$ cat src/rtl/evaluador_colisiones_if.sv
// Obstacle-stream / game-state bundle between the obstacle generator + top
// FSM (master) and the collision evaluator (slave).
//   clk_obstaculos : obstacle tick level (sampled as data by the slave)
//   presente       : top FSM state code
//   mundo          : current world, 3 = all worlds cleared
//   tipo_obs       : type of the obstacle just written into cell [20:14]
//   display_obs    : 3-cell lane, [6:0] is the hero cell
//   boton_salto    : raw jump button
//   boton_agacharse: raw duck button
//   W_or_L         : 00 playing, 10 win, 01 lose
//   bono_tomado    : bonus collected
//   display_heroe  : hero glyph
//   vidas          : remaining lives (0 when the lives feature is off)
interface evaluador_colisiones_if;
  logic        clk_obstaculos;
  logic [2:0]  presente;
  logic [1:0]  mundo;
  logic [4:0]  tipo_obs;
  logic [20:0] display_obs;
  logic        boton_salto;
  logic        boton_agacharse;
  logic [1:0]  W_or_L;
  logic        bono_tomado;
  logic [6:0]  display_heroe;
  logic [1:0]  vidas;

  modport master (
    output clk_obstaculos, presente, mundo, tipo_obs, display_obs,
           boton_salto, boton_agacharse,
    input  W_or_L, bono_tomado, display_heroe, vidas
  );

  modport slave (
    input  clk_obstaculos, presente, mundo, tipo_obs, display_obs,
           boton_salto, boton_agacharse,
    output W_or_L, bono_tomado, display_heroe, vidas
  );
endinterface

$ cat src/rtl/evaluador_colisiones.sv
// Collision evaluator: consumer end of the obstacle stream. Tracks the hero
// (run / jump / duck) against the hero cell of the obstacle lane and reports
// win/lose and bonus pickup back to the generator and top FSM.
// Ports:
//   clk : system clock (everything runs on it; the obstacle tick is data)
//   rst : asynchronous active-high reset
//   bus : evaluador_colisiones_if.slave (see interface header for fields)
// Optional build macro VIDAS_EN: 3-life counter with 2-evaluation
// invulnerability after each hit; without it the first collision loses and
// vidas is tied to 0.
module evaluador_colisiones #(
  parameter logic [2:0] GAME       = 3'd3,
  parameter logic [2:0] WL         = 3'd4,
  parameter int         JUMP_TICKS = 2,
  parameter logic [4:0] TIPO_BONO  = 5'd16,
  parameter logic [6:0] SEG_RUN    = 7'b0001000,
  parameter logic [6:0] SEG_JUMP   = 7'b0000001,
  parameter logic [6:0] SEG_DUCK   = 7'b1000000
) (
  input  logic                        clk,
  input  logic                        rst,
  evaluador_colisiones_if.slave       bus
);

  localparam logic [1:0] JT = JUMP_TICKS[1:0];

  typedef enum logic [1:0] {S_RUN, S_JUMP, S_DUCK} estado_t;

  estado_t          r_est, w_est_nxt;
  logic [1:0]       r_cnt, w_cnt_nxt;
  logic [2:0]       r_tk_s;   // sync0, sync1, sync1 delayed
  logic [2:0]       r_sj_s;
  logic [1:0]       r_sd_s;
  logic             r_tk_d;   // marks cycle E
  logic [2:0][4:0]  r_tipo;   // type pipe; [2] lines up with hero cell
  logic [1:0]       r_wl;
  logic             r_bono;
  logic [6:0]       r_seg;

  logic w_tk, w_jreq, w_duck, w_salida, w_jugando;
  logic w_ocup, w_eval, w_bono_hit, w_choque, w_perder;
  logic w_unused_bits;

  assign w_tk      = r_tk_s[1] & ~r_tk_s[2];
  assign w_jreq    = r_sj_s[1] & ~r_sj_s[2];
  assign w_duck    = r_sd_s[1];
  assign w_salida  = (bus.presente != GAME) && (bus.presente != WL);
  assign w_jugando = (r_wl == 2'b00);

  // Only the hero cell matters here; the upper cells are the generator's.
  assign w_unused_bits = ^bus.display_obs[20:7];

  assign w_ocup     = |bus.display_obs[6:0];
  assign w_eval     = r_tk_d && (bus.presente == GAME) && w_jugando;
  assign w_bono_hit = w_eval && w_ocup && (r_tipo[2] == TIPO_BONO);
  // Odd type = ground obstacle (must jump); even non-bonus = aerial (must duck).
  assign w_choque   = w_eval && w_ocup &&
                      (( r_tipo[2][0] && (r_est != S_JUMP)) ||
                       (!r_tipo[2][0] && (r_tipo[2] != TIPO_BONO) && (r_est != S_DUCK)));

`ifdef VIDAS_EN
  logic [1:0] r_vidas;
  logic [1:0] r_inv;
  logic       w_golpe;

  assign w_golpe  = w_choque && (r_inv == 2'd0);
  assign w_perder = w_golpe && (r_vidas <= 2'd1);

  // Invulnerability counts evaluation cycles so the next two arrivals are
  // forgiven, regardless of how tk and E interleave.
  always_ff @(posedge clk or posedge rst) begin
    if (rst) begin
      r_vidas <= 2'd3;
      r_inv   <= 2'd0;
    end else if (w_salida) begin
      r_vidas <= 2'd3;
      r_inv   <= 2'd0;
    end else if (w_golpe) begin
      r_vidas <= (r_vidas == 2'd0) ? 2'd0 : r_vidas - 2'd1;
      r_inv   <= 2'd2;
    end else if (w_eval && (r_inv != 2'd0)) begin
      r_inv   <= r_inv - 2'd1;
    end
  end

  assign bus.vidas = r_vidas;
`else
  assign w_perder  = w_choque;
  assign bus.vidas = 2'd0;
`endif

  // Hero FSM: next state
  always_comb begin
    w_est_nxt = r_est;
    w_cnt_nxt = r_cnt;
    if (w_salida) begin
      w_est_nxt = S_RUN;
      w_cnt_nxt = 2'd0;
    end else if (w_jugando) begin
      unique case (r_est)
        S_RUN: begin
          if (w_jreq) begin
            w_est_nxt = S_JUMP;
            w_cnt_nxt = JT;
          end else if (w_duck) begin
            w_est_nxt = S_DUCK;
          end
        end
        S_JUMP: begin
          if (w_tk) begin
            if (r_cnt <= 2'd1) begin
              w_est_nxt = S_RUN;
              w_cnt_nxt = 2'd0;
            end else begin
              w_cnt_nxt = r_cnt - 2'd1;
            end
          end
        end
        S_DUCK: begin
          if (w_jreq) begin
            w_est_nxt = S_JUMP;
            w_cnt_nxt = JT;
          end else if (!w_duck) begin
            w_est_nxt = S_RUN;
          end
        end
        default: begin
          w_est_nxt = S_RUN;
          w_cnt_nxt = 2'd0;
        end
      endcase
    end
  end

  // Hero FSM: state register and glyph (glyph lags state by one clk)
  always_ff @(posedge clk or posedge rst) begin
    if (rst) begin
      r_est <= S_RUN;
      r_cnt <= 2'd0;
      r_seg <= SEG_RUN;
    end else begin
      r_est <= w_est_nxt;
      r_cnt <= w_cnt_nxt;
      unique case (r_est)
        S_JUMP:  r_seg <= SEG_JUMP;
        S_DUCK:  r_seg <= SEG_DUCK;
        default: r_seg <= SEG_RUN;
      endcase
    end
  end

  // Synchronizers, type pipe, result registers
  always_ff @(posedge clk or posedge rst) begin
    if (rst) begin
      r_tk_s <= '0;
      r_sj_s <= '0;
      r_sd_s <= '0;
      r_tk_d <= 1'b0;
      r_tipo <= '0;
      r_wl   <= 2'b00;
      r_bono <= 1'b0;
    end else begin
      r_tk_s <= {r_tk_s[1:0], bus.clk_obstaculos};
      r_sj_s <= {r_sj_s[1:0], bus.boton_salto};
      r_sd_s <= {r_sd_s[0],   bus.boton_agacharse};
      r_tk_d <= w_tk;
      if (w_salida) begin
        r_tipo <= '0;
        r_wl   <= 2'b00;
        r_bono <= 1'b0;
      end else begin
        if (w_tk)
          r_tipo <= {r_tipo[1], r_tipo[0], bus.tipo_obs};
        if (!w_jugando)      r_bono <= 1'b0;
        else if (w_bono_hit) r_bono <= 1'b1;
        else if (w_tk)       r_bono <= 1'b0;
        // A loss at cycle E beats a simultaneous win.
        if (w_jugando) begin
          if (w_perder)
            r_wl <= 2'b01;
          else if ((bus.presente == GAME) && (bus.mundo == 2'd3))
            r_wl <= 2'b10;
        end
      end
    end
  end

  assign bus.W_or_L        = r_wl;
  assign bus.bono_tomado   = r_bono && w_jugando;
  assign bus.display_heroe = r_seg;

endmodule

$ cat src/flat_wrapper.sv
// flat-port wrapper written by rule: the top's interface ports become plain ports
module evaluador_colisiones_flat 
#(
  parameter logic [2:0] GAME       = 3'd3,
  parameter logic [2:0] WL         = 3'd4,
  parameter int         JUMP_TICKS = 2,
  parameter logic [4:0] TIPO_BONO  = 5'd16,
  parameter logic [6:0] SEG_RUN    = 7'b0001000,
  parameter logic [6:0] SEG_JUMP   = 7'b0000001,
  parameter logic [6:0] SEG_DUCK   = 7'b1000000
)
  (clk, rst, bus_clk_obstaculos, bus_presente, bus_mundo, bus_tipo_obs, bus_display_obs, bus_boton_salto, bus_boton_agacharse, bus_W_or_L, bus_bono_tomado, bus_display_heroe, bus_vidas);
  evaluador_colisiones_if bus_i ();
  input  logic clk;
  input  logic rst;
  input wire logic [$bits(bus_i.clk_obstaculos)-1:0] bus_clk_obstaculos;
  input wire logic [$bits(bus_i.presente)-1:0] bus_presente;
  input wire logic [$bits(bus_i.mundo)-1:0] bus_mundo;
  input wire logic [$bits(bus_i.tipo_obs)-1:0] bus_tipo_obs;
  input wire logic [$bits(bus_i.display_obs)-1:0] bus_display_obs;
  input wire logic [$bits(bus_i.boton_salto)-1:0] bus_boton_salto;
  input wire logic [$bits(bus_i.boton_agacharse)-1:0] bus_boton_agacharse;
  output wire logic [$bits(bus_i.W_or_L)-1:0] bus_W_or_L;
  output wire logic [$bits(bus_i.bono_tomado)-1:0] bus_bono_tomado;
  output wire logic [$bits(bus_i.display_heroe)-1:0] bus_display_heroe;
  output wire logic [$bits(bus_i.vidas)-1:0] bus_vidas;
  assign bus_i.clk_obstaculos = bus_clk_obstaculos;
  assign bus_i.presente = bus_presente;
  assign bus_i.mundo = bus_mundo;
  assign bus_i.tipo_obs = bus_tipo_obs;
  assign bus_i.display_obs = bus_display_obs;
  assign bus_i.boton_salto = bus_boton_salto;
  assign bus_i.boton_agacharse = bus_boton_agacharse;
  assign bus_W_or_L = bus_i.W_or_L;
  assign bus_bono_tomado = bus_i.bono_tomado;
  assign bus_display_heroe = bus_i.display_heroe;
  assign bus_vidas = bus_i.vidas;
  evaluador_colisiones #(.GAME(GAME), .WL(WL), .JUMP_TICKS(JUMP_TICKS), .TIPO_BONO(TIPO_BONO), .SEG_RUN(SEG_RUN), .SEG_JUMP(SEG_JUMP), .SEG_DUCK(SEG_DUCK)) u_core (.clk(clk), .rst(rst), .bus(bus_i));
endmodule
$ cat config.mk
export PLATFORM = asap7
export DESIGN_NAME = evaluador_colisiones_flat
export DESIGN_NICKNAME = d
export VERILOG_FILES = /design/src/rtl/evaluador_colisiones_if.sv /design/src/rtl/evaluador_colisiones.sv /design/src/flat_wrapper.sv
export SDC_FILE = /design/constraint.sdc
export NUM_CORES = 1
export LEC_CHECK = 0
export ABC_AREA = 1
export BUFFER_PORTS_ARGS = -buffer_cell BUFx2_ASAP7_75t_R
export CORE_ASPECT_RATIO = 1.25
export CORE_MARGIN = 2
export CORE_UTILIZATION = 40
export CORNER = TC
export CTS_BUF_LIST = BUFx16f_ASAP7_75t_R
export DETAILED_ROUTE_END_ITERATION = 12
export HOLD_SLACK_MARGIN = 3.0
export PLACE_DENSITY = 0.72
export SYNTH_ARGS = -nofsm -noshare
export SYNTH_HDL_FRONTEND = slang
export SYNTH_SLANG_ARGS = --single-unit
$ cat constraint.sdc
# times in ps, capacitances in fF
create_clock -name clk -period 269 [get_ports clk]
set_clock_uncertainty 20 [all_clocks]
set_input_delay 26.9 -clock clk [delete_from_list [all_inputs] [get_ports clk]]
set_output_delay 26.9 -clock clk [all_outputs]
set_load 3 [all_outputs]
==> out/qor.csv, run 1 <==
metric,value,unit
status,finished clean,
R2R Setup Slk,18,ps
input/output buffers,27,
Layout Utilization,55.2,%
final hold slack,2.21,ps
TritonCTS clock tree,built,
Post-DRT Antenna Nets,0,
area grow syn2layout,32.3,%
1st-iter DRT viols,62,
Worst EP arrival,252,ps
Peak Freq,3980,MHz
nature of the critical path startpoint,flop,
DR WL/cell,1.30,µm
Worst-path clk slew,11,ps
CP required,270,ps
vias in the first global route,1561,
Yosys reg bits,34,
maximum VDD drop,4.07,mV
# Max-Cap Violations,0,
Synth cell types,25,
Post-Synthesis Cells,180,
Core Box Area,60.7,µm²
Netlist Area Pre-Place,25.3,µm²
Mean Syn Cell Area,0.141,µm²
WL final,425,µm
RSZ-0062 raised after global routing,no,
worst-skew pair later-pin latency,40,ps
All-Layer GR Usage,3.82,%
vias,1624,
DP HPWL,317,µm
post-layout min period,251,ps
first-pass GRT wire length,730,µm
gpl congestion,0.527,
htree depth,2,
Post-CTS Resized,0,
Pre-antenna DRT Iters,2,
leak pwr,23.3,nW
# IOs,48,
Setup TNS Final,0,ps
Ant. Diodes,0,
PD cells,10600,nW/µm²
Vias per Instance,4.95,
Tightest Hold Check Type,primary input to asynchronous set/reset pin,
gr ovfl total,0,
die span in x,11.1,µm
CP max FO,5,
Clock Tree Buf Depth,2,
Site Rows,32,
Final Hold Fails,0,
total die area,143,µm²
CP endpoint kind,flop,
Nets,299,
Worst-Margin Slew,104,ps
# clock sinks,34,
Initial Util,41.7,%
period utilization,93.5,%
Die Height,12.9,µm
kind of critical path,flop to flop,
largest net degree at the start of global routing,35,
"Seq/Total Area, Yosys",51.0,%
DRC errors left,0,
final-report setup violation count,0,
CTS buffer count,5,
layout cell share with drive strength beyond 1,25.8,%
Rel. slew slack,67.5,%
Yosys warnings,1,
clock root cell,BUFx16f,
Max Slew Vio Count,0,
[cell families after synthesis]
| kind of cell | share of synthesized area [%] |
|---|---|
| buf+inv | 10.1 |
| other cells | 0.346 |
| flops | 51.0 |
| compound gates | 12.8 |
| xor+xnor | 0.634 |
| simple gates | 25.1 |
[registers in the layout, summed over array words and instances (netlist names), 2 cells and up]
register / flops
u_core.bus.W_or_L: 2
u_core.bus.display_heroe: 3
u_core.r_cnt: 2
u_core.r_est: 2
u_core.r_sd_s: 2
u_core.r_sj_s: 3
u_core.r_tipo: 15
u_core.r_tk_s: 3
[path summary, 6_finish.rpt]
path / from / depth (start not counted) / to
max in group asynchronous: rst / 3 / u_core.bus.display_heroe[3]$_DFF_PP1_
min in group clk: bus_display_obs[2] / 5 / u_core.bus.W_or_L[0]$_DFFE_PP0P_
hold reg to reg: u_core.r_sj_s[0]$_DFF_PP0_ / 1 / u_core.r_sj_s[1]$_DFF_PP0_
hold / removal: rst / 3 / u_core.r_sj_s[0]$_DFF_PP0_
setup reg to reg: u_core.r_est[1]$_DFFE_PP0P_ / 7 / u_core.r_cnt[1]$_DFFE_PP0P_
setup / recovery: u_core.r_est[1]$_DFFE_PP0P_ / 7 / u_core.r_cnt[1]$_DFFE_PP0P_
[worst max-delay path, stage by stage (launching register included)]
cell and delay [ps]:
DFFASRHQNx1 59, INVx1 29, NOR2x1 35, NAND2x2 24
NAND2x2 21, NOR2x2 16, NOR2x1 17, NOR2x2 11
[routing by layer]
layer	up-vias	global-route usage [%]	routed length (µm)
M4	12	1.48	38
M6	0	0	0
M7	-	0	0
M2	873	8.69	178
M3	65	7.09	195
M5	0	1.40	12
M1	674	-	-
[synth_stat cells, drive strengths merged]
master      n  area share (%)
INV        39             6.9
DFFASRHQN  34              51
AND3       18             6.2
AO21       18             6.2
NOR2       18             6.9
NAND2      14             5.3
BUF        10             3.2
OAI21       6             2.8
AOI21       5             2.3
NAND3       5             3.2
AND2        4             1.6
NOR3        3             1.9
AO22        1            0.52
AOI22       1            0.58
OA21        1            0.40
TIEHI       1            0.17
TIELO       1            0.17
XNOR2       1            0.63
[cell type report]
class	count	area (µm²)
fill	340	27.2
sequential	34	12.9
multi-input combinational	95	9.75
timing repair buffer	48	3.66
tap	64	1.87
inverter	39	1.75
tie	40	1.75
clock buffer	5	1.60
clock inverter	3	0.204
[metrics by stage]
| step | instances | total power, W | area, µm² | setup slack (ps) |
|---|---|---|---|---|
| final | 328 | 0.000353 | 33.5 | 17.6 |
| after global routing | 328 | 0.000363 | 33.5 | 9.45 |
| after CTS | 328 | 0.000355 | 33.5 | 17.3 |
| after detailed placement | 306 | 0.000154 | 30.6 | 17.5 |
| after global placement | 306 | 0.000153 | 30.6 | 16.9 |
| after floorplan | 218 | 0.000143 | 27.0 | 7.85 |
[repair_timing]
action                    in CTS  in global routing
setup buffers                  0                  0
hold buffers                  14                  0
hold endpoints to repair       8                  0
[cells in the final DEF, fill, tap and decap left out]
cell type,Yosys,routed
BUFx2,8,41
INVx1,37,38
DFFASRHQNx1,34,34
TIEHIx1,1,34
AND3x1,18,18
AO21x1,18,18
NOR2x1,15,15
NAND2x1,12,12
OAI21x1,6,6
TIELOx1,1,6
BUFx3,1,6
NAND3x1,5,5
AOI21x1,5,5
BUFx16f,0,5
AND2x2,3,3
NOR3x1,3,3
NOR2x2,3,3
INVx3,1,2
NAND2x2,2,2
INVx2,1,1
AND2x4,1,1
XNOR2x2,1,1
AOI22x1,1,1
AO22x1,1,1
OA21x2,1,1
INVx4,0,1
BUFx6f,1,1
[power by group]
group,internal (W),switching [W]
clock,0.000132,0.0000661
sequential,0.000102,0.00000178
combinational,0.0000189,0.0000323
(Power assumes the default switching activity.)
==> run 2: changes to the inputs <==
CORE_UTILIZATION = 45   (was 40)
PLACE_DENSITY = 0.79   (was 0.72)
SLEW_MARGIN = 20   (was not set)
==> run 2 against run 1 <==
Net effect: combinational power fell by 3%; largest power group unchanged; critical endpoint unchanged; register-to-register slack got worse by 4 ps; die area shrank 7.4%; clock-buffer cell count is the same; wire length fell by 1.9%; clock power is 3% lower; hold slack improved by 1.2 ps; sequential power barely moved; maximum frequency is 1.7% lower.
==> out/qor.csv, run 2 (synthesized netlist as in run 1, its figures left out) <==
metric,value,unit,change
Worst-Margin Slew,103,ps,-0.990 ps
Max Slew Vio Count,0,,unchanged
input/output buffers,27,,unchanged
All-Layer GR Usage,4.22,%,+0.40 points
Rel. slew slack,67.8,%,+0.31 points
Site Rows,30,,-6.3%
Placement Setup Slack,6.44,ps,-11.1 ps
leak pwr,22.6,nW,-2.9%
# Max-Cap Violations,0,,unchanged
post-layout min period,256,ps,+4.44 ps
PD cells,10500,nW/µm²,about the same
# IOs,48,,unchanged
first-pass GRT wire length,727,µm,-0.41%
"Endpoint, Worst Hold",u_core.r_sj_s[0]$_DFF_PP0_,,
Final Hold Fails,0,,unchanged
maximum VDD drop,4.41,mV,+8.2%
DR WL/cell,1.31,µm,+0.89%
Nets,294,,-1.7%
hold path start,bus_boton_salto,,
"delay-heaviest family, CP",simple AND/OR/NAND/NOR gates,,
area grow syn2layout,30.0,%,
Crit path largest cell delay,59,ps,about the same
vias,1656,,+2.0%
Hold Crit Depth,3,,
1st-iter DRT viols,57,,-8.1%
# Post-CTS Setup Buffers,0,,unchanged
Tightest Hold Check Type,primary input to flop,,
total die area,133,µm²,-7.4%
cell count of the worst reg-to-reg path,7,,unchanged
# clock sinks,34,,unchanged
Setup TNS Final,0,ps,unchanged
Die Height,12.4,µm,-3.9%
DRC errors left,0,,unchanged
Vias per Instance,5.19,,+4.8%
vias in the first global route,1647,,+5.5%
status,finished clean,,
Layout Utilization,61.1,%,+5.9 points
Initial Util,47.0,%,+5.3 points
largest net degree at the start of global routing,35,,unchanged
layout cell share with drive strength beyond 1,24.3,%,-1.4 points
kind of critical path,flop to flop,,
largest reg by FF count,u_core.r_tipo,,
CP max FO,5,,unchanged
CP required,270,ps,about the same
Post-DRT Antenna Nets,0,,unchanged
crit-path cells,INVx1 > NOR2x1 > NAND2x2 > NAND2x2 > NOR2x2 > NOR2x1 > NOR2x2,,
RR Endpoint,u_core.r_cnt[1]$_DFFE_PP0P_,,
gr ovfl total,0,,unchanged
DP HPWL,323,µm,+1.8%
WL final,417,µm,-1.9%
most frequent cells in the layout,"INVx1 (38), BUFx2 (37), DFFASRHQNx1 (34), TIEHIx1 (34)",,
Critical Path Start,u_core.r_est[1]$_DFFE_PP0P_,,
Worst EP arrival,256,ps,+4 ps
RSZ-0062 raised after global routing,no,,
TritonCTS clock tree,built,,
"slowest stage cell, crit path",DFFASRHQNx1,,
final-report setup violation count,0,,unchanged
worst-skew pair later-pin latency,39,ps,about the same
Final WS setup,13.2,ps,-4.44 ps
htree depth,2,,unchanged
Ant. Diodes,0,,unchanged
CP Buf/Inv Count,1,,unchanged
gpl congestion,0.509,,-3.3%
clock root cell,BUFx16f,,
period utilization,95.1,%,+1.6 points
nature of the critical path startpoint,flop,,
Pre-antenna DRT Iters,3,,+1
DP Cell Count,301,,-1.6%
worst r2r src,u_core.r_est[1]$_DFFE_PP0P_,,
die span in x,10.7,µm,-3.7%
Worst-path clk slew,10,ps,about the same
Clock Tree Buf Depth,2,,unchanged
"most common cell after layout, fill and taps aside",INVx1,,
R2R Setup Slk,13,ps,-4 ps
CP endpoint kind,flop,,
Final Power,0.000347,W,-1.8%
number of flip-flops in the largest register,15,,unchanged
Core Box Area,53.8,µm²,-11%
CTS buffer count,5,,unchanged
Peak Freq,3910,MHz,-1.7%
post-route insts no fill,319,,-2.7%
run 2: cell types whose count changed in the layout (fill, tap and decap cells not counted):
cell and delta:
BUFx2 -4, BUFx6f -1, INVx2 +2, INVx3 -1
INVx4 -1
run 2: area by class of cell:
type / instances / area (µm²)
tap: 60 / 1.75
inverter: 39 / 1.75
clock buffer: 5 / 1.60
tie: 40 / 1.75
clock inverter: 3 / 0.160
fill: 288 / 20.9
timing repair buffer: 43 / 3.22
sequential: 34 / 12.9
multi-input combinational: 95 / 9.75
run 2: how the worst max path moves through the flow:
stage / end / slack [ps] / cells after the start
2_1_floorplan: u_core.r_cnt[0]$_DFFE_PP0P_ / 8 / 7
3_3_place_gp: u_core.bus.W_or_L[0]$_DFFE_PP0P_ / 8 / 9
3_5_place_dp: u_core.bus.W_or_L[0]$_DFFE_PP0P_ / 6 / 9
4_1_cts: u_core.r_cnt[1]$_DFFE_PP0P_ / 14 / 7
5_1_grt: u_core.r_cnt[1]$_DFFE_PP0P_ / 6 / 7
6_report: u_core.r_cnt[1]$_DFFE_PP0P_ / 13 / 7
run 2: stage by stage:
step | hold slack, ps | cell area (µm²)
global route | 3.26 | 32.9
floorplan | -3.48 | 27.0
CTS | 3.14 | 32.9
finish | 3.37 | 32.9
detailed placement | 12.6 | 30.4
global placement | 12.3 | 30.4
run 2: metal layers:
layer | wire (µm) | share of wire [%] | track usage [%] | up-vias
M7 | 0 | 0 | 0 | -
M6 | 0 | 0 | 0 | 0
M5 | 26 | 6.2 | 2.29 | 0
M4 | 42 | 10 | 2.04 | 19
M3 | 194 | 47 | 7.84 | 78
M2 | 153 | 37 | 8.66 | 895
M1 | - | - | - | 664
run 2: timing repair:
action	CTS	global route
hold endpoints to repair	7	0
setup endpoints to repair	0	0
resized for setup	0	0
hold buffers	10	0
run 2: worst min-delay path, cell delays in order:
cell	delay (ps)
BUFx2	15
BUFx2	17
BUFx2	17
run 2: where the power goes:
part,switching (W),internal [W]
Sequential,0.00000186,0.000102
Combinational,0.0000321,0.0000177
Clock,0.0000623,0.000131
Total,0.0000963,0.000250
==> run 3: changes to the inputs <==
BUFFER_PORTS_ARGS = -buffer_cell BUFx4_ASAP7_75t_R   (was -buffer_cell BUFx2_ASAP7_75t_R)
CORE_MARGIN = 1   (was 2)
SLEW_MARGIN = 25   (was 20)
==> run 3 against run 2 <==
Net effect: wire length decreased by 5.3%; utilization increased by 1.1 points; largest cell class unchanged; highest routed layer unchanged; sequential power is essentially flat; largest power group unchanged; worst setup slack improved by 4.7 ps.
==> out/qor.csv, run 3 (synthesized netlist as in run 1, its figures left out) <==
metric,value,unit,change
CTS buffer count,5,,unchanged
Pre-antenna DRT Iters,4,,+1
M4 WL,34,µm,-19%
vias,1609,,-2.8%
instance area at placement,31.2,µm²,+2.6%
Post-DRT Antenna Nets,0,,unchanged
Final Hold Fails,0,,unchanged
Nets,291,,-1.0%
vias in the first global route,1649,,+0.12%
Crit path largest cell delay,59,ps,about the same
Setup TNS Final,0,ps,unchanged
Placement Setup Slack,2.27,ps,-4.17 ps
RSZ-0062 raised after global routing,no,,
Initial Util,47.0,%,unchanged
Core Box Area,53.8,µm²,unchanged
DR WL/cell,1.25,µm,-4.4%
# IOs,48,,unchanged
largest reg by FF count,u_core.r_tipo,,
Final Instance Area,33.4,µm²,+1.7%
"slowest stage cell, crit path",DFFASRHQNx1,,
crit-path cells,INVx1 > NOR2x1 > NAND2x2 > NAND2x2 > NOR2x2 > NOR2x1 > NOR2x2,,
worst-skew pair later-pin latency,41,ps,about the same
Tightest Hold Check Type,primary input to asynchronous set/reset pin,,
status,finished clean,,
final-report setup violation count,0,,unchanged
"most common cell after layout, fill and taps aside",INVx1,,
nature of the critical path startpoint,flop,,
period utilization,93.4,%,-1.7 points
die span in x,8.71,µm,-19%
Final WS setup,17.9,ps,+4.69 ps
Post-CTS Resized,0,,unchanged
final hold slack,6.78,ps,+3.41 ps
1st-iter DRT viols,44,,-23%
M2 WL,145,µm,-5.2%
htree depth,2,,unchanged
Peak Freq,3980,MHz,+1.9%
WL final,395,µm,-5.3%
PD cells,10500,nW/µm²,-0.67%
area grow syn2layout,32.2,%,
leak pwr,24.0,nW,+6.2%
gr ovfl total,0,,unchanged
CP endpoint kind,flop,,
Worst EP arrival,252,ps,-5 ps
DP HPWL,291,µm,-9.9%
CP required,270,ps,about the same
layout cell share with drive strength beyond 1,23.4,%,-0.89 points
CP max FO,5,,unchanged
Ant. Diodes,0,,unchanged
Clock Tree Buf Depth,2,,unchanged
post-layout min period,251,ps,-4.69 ps
clock root cell,BUFx16f,,
most frequent cells in the layout,"INVx1 (38), DFFASRHQNx1 (34), TIEHIx1 (34), BUFx4 (27)",,
All-Layer GR Usage,5.95,%,+1.7 points
DRC errors left,0,,unchanged
CP Buf/Inv Count,1,,unchanged
Max Slew Vio Count,0,,unchanged
total die area,90.4,µm²,-32%
input/output buffers,27,,unchanged
gpl congestion,0.502,,-1.5%
largest net degree at the start of global routing,28,,-20%
Rel. slew slack,72.7,%,+4.9 points
# clock sinks,34,,unchanged
Vias per Instance,5.09,,-1.9%
kind of critical path,flop to flop,,
Die Height,10.4,µm,-16%
# Max-Cap Violations,0,,unchanged
Worst-Margin Slew,87.4,ps,-15.6 ps
Site Rows,30,,unchanged
number of flip-flops in the largest register,15,,unchanged
Worst-path clk slew,10,ps,about the same
maximum VDD drop,4.31,mV,-2.2%
Layout Utilization,62.2,%,+1.1 points
first-pass GRT wire length,689,µm,-5.2%
"delay-heaviest family, CP",simple AND/OR/NAND/NOR gates,,
TritonCTS clock tree,built,,
M3 WL,191,µm,-1.5%
[run 3: cell types whose count changed in the layout (fill, tap and decap cells not counted), sizes merged]
| cell | delta |
|---|---|
| BUF | -3 |
[run 3: final timing paths]
check | from | cells after the start | end | slack [ps]
worst min register to register | u_core.r_sj_s[0]$_DFF_PP0_ | 1 | u_core.r_sj_s[1]$_DFF_PP0_ | 27
min in group clk | bus_tipo_obs[1] | 3 | u_core.r_tipo[1]$_DFFE_PP0P_ | 9
worst max-delay path | u_core.r_est[1]$_DFFE_PP0P_ | 7 | u_core.r_cnt[0]$_DFFE_PP0P_ | 18
worst min-delay path | rst | 3 | u_core.bus.W_or_L[1]$_DFFE_PP0P_ | 7
max in group asynchronous | rst | 4 | u_core.r_tipo[6]$_DFFE_PP0P_ | 138
worst max register to register | u_core.r_est[1]$_DFFE_PP0P_ | 7 | u_core.r_cnt[0]$_DFFE_PP0P_ | 18
[run 3: power by group]
part / switching (W) / total (W) / internal, W / leakage, nW
clock: 0.0000630 / 0.000193 / 0.000130 / 2.69
combinational: 0.0000318 / 0.0000528 / 0.0000210 / 16.1
sequential: 0.00000188 / 0.000104 / 0.000102 / 5.25
total: 0.0000968 / 0.000350 / 0.000254 / 24.0
[run 3: worst reg2reg max path: stages, from the launching register on]
cell         delay [ps]
DFFASRHQNx1          59
INVx1                28
NOR2x1               35
NAND2x2              24
NAND2x2              21
NOR2x2               17
NOR2x1               17
NOR2x2               11
[run 3: cell type report]
type,count,area [µm²]
well taps,60,1.75
repair buffers,40,3.79
clock inverters,3,0.160
clock buffers,5,1.60
tie cells,40,1.75
fillers,262,20.4
flip-flops and latches,34,12.9
multi-input cells,95,9.75
inverters,39,1.75
[run 3: metal layers]
metal  vias up  global-route usage, %  part of all wire [%]
M7           -                      0                     0
M6           0                      0                     0
M5           0                   3.59                   5.8
M4          20                   2.67                   8.6
M3          80                   11.4                    48
M2         851                   11.7                    37
M1         658                      -                     -
[run 3: through the flow]
step,total power (W),cells
floorplan,0.000143,218
finish,0.000350,316
global placement,0.000156,301
global route,0.000360,316
detailed placement,0.000157,301
CTS,0.000353,316
[run 3: repair_timing]
action / in CTS / in global routing
hold endpoints to repair: 10 / 0
setup buffers: 0 / 0
hold buffers: 7 / 0
